`src/rtl/ula_arbiter.sv`:
```
// Two-requester round-robin front end for a single shared ALU.
// Each accepted operation owns the ALU until its response is taken.
module ula_arbiter #(
  parameter int ALU_LAT = 1
) (
  input  logic       clk,
  input  logic       rst_n,
  input  logic       req0_valid,
  output logic       req0_ready,
  input  logic [7:0] req0_a,
  input  logic [7:0] req0_b,
  input  logic [3:0] req0_op,
  input  logic       req1_valid,
  output logic       req1_ready,
  input  logic [7:0] req1_a,
  input  logic [7:0] req1_b,
  input  logic [3:0] req1_op,
  output logic       rsp0_valid,
  input  logic       rsp0_ready,
  output logic [7:0] rsp0_result,
  output logic [2:0] rsp0_flags,
  output logic       rsp0_err,
  output logic       rsp1_valid,
  input  logic       rsp1_ready,
  output logic [7:0] rsp1_result,
  output logic [2:0] rsp1_flags,
  output logic       rsp1_err,
  output logic [7:0] alu_a,
  output logic [7:0] alu_b,
  output logic [3:0] alu_op,
  input  logic [7:0] alu_result,
  input  logic       alu_zero,
  input  logic       alu_carry,
  input  logic       alu_negative,
  output logic       busy,
  output logic [1:0] o_dbg_state
);

  // Handshake: a beat moves on a rising edge where valid && ready; ready never
  // depends on anything but valid and the arbiter state, valid never on ready.
  typedef enum logic [1:0] {
    S_IDLE = 2'd0,
    S_EXEC = 2'd1,
    S_RESP = 2'd2
  } state_t;

  localparam logic [3:0] OP_ADD  = 4'b0000;
  localparam logic [3:0] OP_SUB  = 4'b0001;
  localparam logic [3:0] OP_SHL  = 4'b0101;
  localparam logic [3:0] OP_SHR  = 4'b0110;
  localparam logic [3:0] OP_HOLD = 4'b1111;
  localparam logic [2:0] LAST_CNT = 3'(ALU_LAT);

  state_t     r_state;
  state_t     w_next;
  logic       r_ptr;
  logic [2:0] r_cnt;
  logic [7:0] r_a;
  logic [7:0] r_b;
  logic [3:0] r_op;
  logic       r_id;
  logic [7:0] r_result;
  logic [2:0] r_flags;
  logic       r_err;

  logic       w_grant0;
  logic       w_grant1;
  logic       w_xfer;
  logic [7:0] w_sel_a;
  logic [7:0] w_sel_b;
  logic [3:0] w_sel_op;
  logic       w_legal;
  logic       w_exec_done;
  logic       w_rsp_hs;

  // The preferred requester wins if valid; otherwise the other one may take the slot.
  assign w_grant0 = (r_state == S_IDLE) && req0_valid && (!r_ptr || !req1_valid);
  assign w_grant1 = (r_state == S_IDLE) && req1_valid && ( r_ptr || !req0_valid);
  assign w_xfer   = w_grant0 || w_grant1;

  assign w_sel_a  = w_grant1 ? req1_a  : req0_a;
  assign w_sel_b  = w_grant1 ? req1_b  : req0_b;
  assign w_sel_op = w_grant1 ? req1_op : req0_op;
  assign w_legal  = (w_sel_op == OP_ADD) || (w_sel_op == OP_SUB) ||
                    (w_sel_op == OP_SHL) || (w_sel_op == OP_SHR);

  assign w_exec_done = (r_state == S_EXEC) && (r_cnt == LAST_CNT);
  assign w_rsp_hs    = (r_state == S_RESP) && (r_id ? rsp1_ready : rsp0_ready);

  always_comb begin
    w_next = r_state;
    case (r_state)
      S_IDLE: if (w_xfer) w_next = w_legal ? S_EXEC : S_RESP;
      S_EXEC: if (w_exec_done) w_next = S_RESP;
      S_RESP: if (w_rsp_hs) w_next = S_IDLE;
      default: w_next = S_IDLE;
    endcase
  end

  always_ff @(posedge clk or negedge rst_n) begin
    if (!rst_n) begin
      r_state  <= S_IDLE;
      r_ptr    <= 1'b0;
      r_cnt    <= '0;
      r_a      <= '0;
      r_b      <= '0;
      r_op     <= '0;
      r_id     <= 1'b0;
      r_result <= '0;
      r_flags  <= '0;
      r_err    <= 1'b0;
    end else begin
      r_state <= w_next;
      if (w_xfer) begin
        r_a   <= w_sel_a;
        r_b   <= w_sel_b;
        r_op  <= w_sel_op;
        r_id  <= w_grant1;
        r_ptr <= !w_grant1;
        r_cnt <= '0;
        if (!w_legal) begin
          r_result <= '0;
          r_flags  <= '0;
          r_err    <= 1'b1;
        end
      end
      if (r_state == S_EXEC) begin
        if (w_exec_done) begin
          r_cnt    <= '0;
          r_result <= alu_result;
          // Only subtraction reports a sign; other ops clear it.
          r_flags  <= {(r_op == OP_SUB) && alu_negative, alu_carry, alu_zero};
          r_err    <= 1'b0;
        end else begin
          r_cnt <= r_cnt + 3'd1;
        end
      end
    end
  end

  assign req0_ready = w_grant0;
  assign req1_ready = w_grant1;

  assign alu_a  = (r_state == S_EXEC) ? r_a  : '0;
  assign alu_b  = (r_state == S_EXEC) ? r_b  : '0;
  assign alu_op = (r_state == S_EXEC) ? r_op : OP_HOLD;

  assign rsp0_valid  = (r_state == S_RESP) && !r_id;
  assign rsp1_valid  = (r_state == S_RESP) &&  r_id;
  assign rsp0_result = rsp0_valid ? r_result : '0;
  assign rsp0_flags  = rsp0_valid ? r_flags  : '0;
  assign rsp0_err    = rsp0_valid && r_err;
  assign rsp1_result = rsp1_valid ? r_result : '0;
  assign rsp1_flags  = rsp1_valid ? r_flags  : '0;
  assign rsp1_err    = rsp1_valid && r_err;

  assign busy        = (r_state != S_IDLE);
  assign o_dbg_state = r_state;

endmodule
```
`config.mk`:
```
export PLATFORM = ihp-sg13g2
export DESIGN_NAME = ula_arbiter
export DESIGN_NICKNAME = d
export VERILOG_FILES = /design/src/rtl/ula_arbiter.sv
export SDC_FILE = /design/constraint.sdc
export NUM_CORES = 1
export LEC_CHECK = 0
export BUFFER_PORTS_ARGS = -buffer_cell sg13g2_buf_2
export CAP_MARGIN = 20
export CORE_UTILIZATION = 37
export DETAILED_ROUTE_END_ITERATION = 10
export SLEW_MARGIN = 20
export SYNTH_ARGS = -nofsm -noshare
export SYNTH_HDL_FRONTEND = slang
export SYNTH_SLANG_ARGS = --single-unit
```
`constraint.sdc`:
```
create_clock -name clk -period 1.5 [get_ports clk]
set_clock_uncertainty 0.15 [all_clocks]
set_input_delay 0.075 -clock clk [delete_from_list [all_inputs] [get_ports clk]]
set_output_delay 0.075 -clock clk [all_outputs]
set_load 0.05 [all_outputs]
```
==> results of run 1 <==
## cell families (layout without fill, tap and decap cells)
logic type / after synthesis / after routing
buf+inv: 26 / 210
simple gates: 95 / 95
xor+xnor: 1 / 1
compound gates: 32 / 32
flops: 39 / 39
mux: 35 / 35
## Yosys cell counts (all sizes together)
master / number / share of area, %
a21o: 3 / 0.96
a21oi: 2 / 0.46
a22oi: 15 / 4.1
and2: 42 / 9.6
and3: 1 / 0.32
buf: 14 / 4.4
dfrbpq: 39 / 48
inv: 12 / 1.6
mux2: 35 / 16
nand2: 14 / 2.5
nand2b: 21 / 4.9
nand3: 3 / 0.68
nor2: 4 / 0.82
nor2b: 5 / 1.1
nor3: 1 / 0.23
nor4: 2 / 0.82
o21ai: 12 / 2.7
or2: 2 / 0.46
xnor2: 1 / 0.36
## routing by layer
layer	vias up	part of all wire, %	global-route usage, %
Metal5	-	0	0
Metal4	0	0.47	0
Metal3	11	44	11.1
Metal2	927	55	18.8
Metal1	1164	-	-
## what timing repair did
| item | 4_1_cts | 5_1_grt |
|---|---|---|
| endpoints found under the setup margin | 17 | 41 |
| hold buffers | 53 | 0 |
| endpoints found under the hold margin | 37 | 0 |
| setup buffers | 0 | 1 |
| pin swaps | 0 | 1 |
| resized for setup | 3 | 6 |
## sequential cells by signal (all words and copies together) (netlist names)
register and cells:
r_a 8, r_b 8, r_result 8, r_op 4
r_cnt 3, r_flags 3, o_dbg_state 2, r_err 1
r_id 1, r_ptr 1
## metrics by stage
step	hold slack [ns]	total power [W]	area, sq um
floorplan	0.0220	0.00327	3990
CTS	0.00107	0.00430	6010
global placement	0.0955	0.00371	5010
global route	0.00162	0.00454	6040
detailed placement	0.0987	0.00373	5010
finish	0.00921	0.00432	6040
## where the power goes
| group | internal [W] | switching (W) | total [W] |
|---|---|---|---|
| clock network | 0.000222 | 0.000225 | 0.000446 |
| registers | 0.00193 | 0.000159 | 0.00209 |
| logic | 0.000825 | 0.000952 | 0.00178 |
| total | 0.00298 | 0.00134 | 0.00432 |
## worst max-delay path by stage
stage	startpoint	endpoint	slack (ns)
finish	o_dbg_state[1]$_DFFE_PN0P_	rsp1_flags[1]	0.10
global route	o_dbg_state[1]$_DFFE_PN0P_	rsp1_flags[1]	0.004
detailed placement	o_dbg_state[1]$_DFFE_PN0P_	r_b[0]$_DFFE_PN0P_	0.09
floorplan	o_dbg_state[1]$_DFFE_PN0P_	rsp0_flags[0]	0.03
global placement	o_dbg_state[1]$_DFFE_PN0P_	r_b[1]$_DFFE_PN0P_	0.16
CTS	o_dbg_state[1]$_DFFE_PN0P_	rsp1_result[0]	0.01
## final cells by class
type | instances | area [sq um] | share of cell area (%)
inverter | 12 | 65.3 | 1.08
sequential | 39 | 1910 | 31.7
clock buffer | 9 | 131 | 2.16
clock inverter | 1 | 5.44 | 0.0901
multi-input combinational | 163 | 1840 | 30.5
timing repair buffer | 188 | 2080 | 34.5
## tightest hold or removal path, delay by kind of cell
family	cells	cell delay (ns)
buffers and inverters	1	0.07
multiplexers	2	0.18
==> impl_metrics.ini, run 1 <==
[drt]
route.metal3.wl_microns = 4490
routedWlPerCell_microns = 24.5
route.vias.total = 2102
vias_per_cell = 5.10
drc = 0
wl_metal2_microns = 5560
drt_iter0_drc = 90
ant_nets = 0
firstDrtPassIters = 4
wl_metal4_microns = 47
wirelength_microns = 10100

[logic_synthesis]
synth-simple-area-share_pct = 21.5
seq_area_frac_synth_pct = 47.9
synth_nets = 285
synth_xor_area_share_pct = 0.364
synthMuxAreaShare_pct = 16.0
netlist_area_sq_mm = 0.00399
ys_seq_elements = 39
ys_types = 26
syn_avg_cell_area_sq_um = 17.5
syn_inst = 228
synth_warnings = 1
synth_comb_area_leader = simple AND/OR/NAND/NOR gates
synth-compound-area-share_pct = 8.22

[setup_path]
r2r_start = o_dbg_state[1]$_DFFE_PN0P_
arrival_ns = 1.17
rr_endpoint = r_a[5]$_DFFE_PN0P_
cp.required_ns = 1.27
critPathLaunchType = register
cpLargestDelayFamily = simple AND/OR/NAND/NOR gates
cp_num_cells = 5
rrSetupSlack_ns = 0.13
end_kind = output port
crit_type = reg2out
crit_chain = nor2b_2 -> and2_1 -> buf_2 -> and2_1 -> buf_2
crit_buf_inv = 2
cp_slowest_cell = dfrbpq_2
cp_max_fo = 8
cp_slowest_stage_delay_ns = 0.23
worst_r2r_path_depth = 5

[hold_path]
min-delay-start = req0_op[1]
whs_endpoint = r_op[1]$_DFFE_PN0P_
hold_class = in2reg
holdPathStages = 3

[final_layout]
drive_above_1_share_pct = 33.0
final_cell_mix = buf_2, dlygate4sd3_1, and2_1, dfrbpq_1, mux2_1
num_antenna_cells = 0
final_util_pct = 57.3
stdcell_count = 412
final_common_cell = buf_2
syn_to_final_growth_pct = 51.5
nFillCells = 563
nets = 470

[outcome]
status = finished clean

[sta]
slew_headroom_pct = 88.2
grt_setup_unrepaired = false
worst-slew-pin-transition_ns = 0.296
maxSlewViolCount = 0
final.min_clock_period_ns = 1.40
layout_setup_ws_ns = 0.101
hold_violations = 0
fin_tns_setup_ns = 0
maxClockFrequency_mhz = 715
setup_viol = 0
drv_fanout = 0
period_share_pct = 93.2

[power_and_ir_drop]
worst_ir_drop_vdd_mv = 7.42
power_density_mw_per_mm2 = 714
p_leak_nw = 332

[floorplan]
initial_core_util_pct = 37.9
ios = 108
die_y_microns = 139
die_area_sq_mm = 0.0193
fp-row-count = 27
die_x_microns = 139
core_area_sq_mm = 0.0105
taps = 0

[global_route]
grt_pass1_wl_microns = 15600
antenna_found_initial = 0
grt-ovfl-total = 0
track_usage_pct = 7.22
grt_pass1_vias = 2340
grt_max_degree = 9

[cts]
clk_path_buf_depth = 2
cts_tree = done
clock_sinks = 39
clk_latency_ns = 0.22
cts_root_buffer = buf_4
numCtsBuffers = 9
clk_pin_slew_ns = 0.04
cts_max_level = 3

[place]
place_congestion = 0.579
dp_cells = 348
hpwl_microns = 7550
dp_slack_ns = 0.0877
portBuffers = 107

[run]
cap_violations = 0
Power figures use the tool's default switching activity.
==> run 2: changes to the inputs <==
- ABC_AREA: not set -> 1
==> run 2 against run 1 <==
The run now ends with negative hold slack unresolved. Final cell count grew 23%. Total power grew 1.3%. Count of clock-buffer cells in the layout is the same. Largest power group unchanged. Maximum frequency shrank 3.6%. Non-clock buffer count grew 25. Critical endpoint is now r_b[1]$_DFFE_PN0P_. Worst hold slack lost 0.030 ns. Critical path depth grew 3. Largest cell class unchanged. Via count grew 27%.
==> impl_metrics.ini, run 2 <==
[place]
hpwl_microns = 8000
portBuffers = 107
place_congestion = 0.567
dp_slack_ns = 0.0398
dp_cells = 422

[run]
cap_violations = 0

[cts]
cts_max_level = 3
numCtsBuffers = 9
clk_latency_ns = 0.22
cts_root_buffer = buf_4
clk_path_buf_depth = 2
clock_sinks = 39
clk_pin_slew_ns = 0.04
cts_tree = done

[logic_synthesis]
ys_top_cells_by_count = nor2_1, nand2_1, inv_1
seq_area_frac_synth_pct = 48.3
synth_area_leaders = dfrbpq_1, nor2_1, nand2_1
ys_types = 25
ys_seq_elements = 39
synth_nets = 353
netlist_area_sq_mm = 0.00396
syn_avg_cell_area_sq_um = 13.4
synthFlopType = dfrbpq_1
synth_most_common_cell = nor2_1
synth_warnings = 1
yosysTopAreaCell = dfrbpq_1
yosys.area.top_type_share_pct = 48.3
syn_inst = 296

[setup_path]
rr_endpoint = r_b[1]$_DFFE_PN0P_
cp.required_ns = 1.44
arrival_ns = 1.39
crit_type = reg2reg
worst_r2r_path_depth = 8
startpoint = o_dbg_state[1]$_DFFE_PN0P_
end_kind = register
cp_max_fo = 7
critPathLaunchType = register
crit_end = r_b[1]$_DFFE_PN0P_
r2r_start = o_dbg_state[1]$_DFFE_PN0P_
rrSetupSlack_ns = 0.05

[global_route]
grt-ovfl-total = 0
antenna_found_initial = 0
track_usage_pct = 7.81
grt_max_degree = 9
grt_pass1_wl_microns = 17100
grt_pass1_vias = 2631

[sta]
grt_setup_unrepaired = true
maxSlewViolCount = 0
worst-slew-pin-transition_ns = 0.263
drv_fanout = 0
period_share_pct = 96.8
final.min_clock_period_ns = 1.45
hold_violations = 1
slew_headroom_pct = 89.5
setup_viol = 0
maxClockFrequency_mhz = 689
holdWs_ns = -0.0207
layout_setup_ws_ns = 0.0486

[final_layout]
final_cell_mix = buf_2, nand2_1, nor2_1, dlygate4sd3_1, inv_1
stdcell_count = 505
nets = 563
top_regs = r_a: 8 flops, r_b: 8 flops, r_result: 8 flops
nFillCells = 528
syn_to_final_growth_pct = 59.2
num_antenna_cells = 0
drive_above_1_share_pct = 30.3
final_common_cell = buf_2

[drt]
routedWlPerCell_microns = 22.4
ant_nets = 0
route.metal3.wl_microns = 4990
route.vias.total = 2660
drt_iter0_drc = 175
firstDrtPassIters = 4
wl_metal2_microns = 5920
wl_metal4_microns = 415
drc = 0
wirelength_microns = 11300
vias_per_cell = 5.27

[outcome]
violations = negative hold slack
status = finished with violations

[floorplan]
core_area_sq_mm = 0.0101
taps = 0
initial_core_util_pct = 39.2
die_y_microns = 138
fp-row-count = 26
die_area_sq_mm = 0.0192
ios = 108
die_x_microns = 138

[power_and_ir_drop]
power_w = 0.00437
worst_ir_drop_vdd_mv = 8.10
power_density_mw_per_mm2 = 694
p_leak_nw = 287

[hold_path]
hold_class = in2reg
run 2: cells by family after synthesis:
group | after synthesis | share of synthesized area, %
buf+inv | 61 | 9.95
xor+xnor | 1 | 0.367
flops | 39 | 48.3
compound gates | 52 | 13.2
simple gates | 143 | 28.2
run 2: worst min-delay path by stage:
stage          slack [ns]                         end  cells past startpoint           from
6_report            -0.02          r_b[0]$_DFFE_PN0P_                      4      req0_b[0]
5_1_grt             0.006         r_op[3]$_DFFE_PN0P_                      3     req1_op[3]
4_1_cts             0.003         r_op[3]$_DFFE_PN0P_                      3     req1_op[3]
3_5_place_dp          0.1        r_flags[1]$_DFF_PN0_                      3      alu_carry
3_3_place_gp         0.09       r_result[0]$_DFF_PN0_                      3  alu_result[0]
2_1_floorplan        0.02  o_dbg_state[0]$_DFFE_PN0P_                      0          rst_n
run 2: metrics by stage:
stage | setup TNS, ns | hold slack [ns] | util (%) | cell area, sq um
after floorplan | -1.18 | 0.0220 | - | 3980
after global placement | 0 | 0.0945 | 50.2 | 5070
after detailed placement | 0 | 0.0973 | 50.2 | 5070
after CTS | 0 | 0.00296 | 59.9 | 6040
after global routing | -0.222 | 0.00589 | 62.4 | 6300
final | 0 | -0.0207 | 62.4 | 6300
run 2: report_power, final:
part           switching (W)  total, W  internal (W)
clock network       0.000220  0.000442      0.000222
logic                0.00116   0.00190      0.000737
registers          0.0000910   0.00203       0.00194
run 2: area by class of cell:
| type | instances | area (sq um) | share of cell area (%) |
|---|---|---|---|
| Inverter | 47 | 267 | 4.23 |
| Sequential cell | 39 | 1910 | 30.4 |
| Clock buffer | 9 | 131 | 2.07 |
| Clock inverter | 1 | 5.44 | 0.0864 |
| Multi-Input combinational cell | 196 | 1690 | 26.8 |
| Timing Repair Buffer | 213 | 2300 | 36.4 |
run 2: worst max-delay path: stages (launching register included):
cell and delay, ns:
dfrbpq_2 0.20, nor2_2 0.07, buf_2 0.10, nand3_1 0.11, inv_2 0.10, a21o_1 0.13
o21ai_1 0.04, dlygate4sd3_1 0.38, o21ai_1 0.04
run 2: routing by layer:
metal / GRT usage (%) / part of all wire [%]
Metal2: 19.7 / 52
Metal3: 12.4 / 44
Metal4: 0 / 3.7
Metal5: 0 / 0.0088
run 2: repair_timing:
action,4_1_cts,5_1_grt
hold buffers,50,0
pin swaps,1,6
setup buffers,1,23
endpoints found under the hold margin,35,0
gates resized for setup,5,26
setup endpoints to repair,13,42
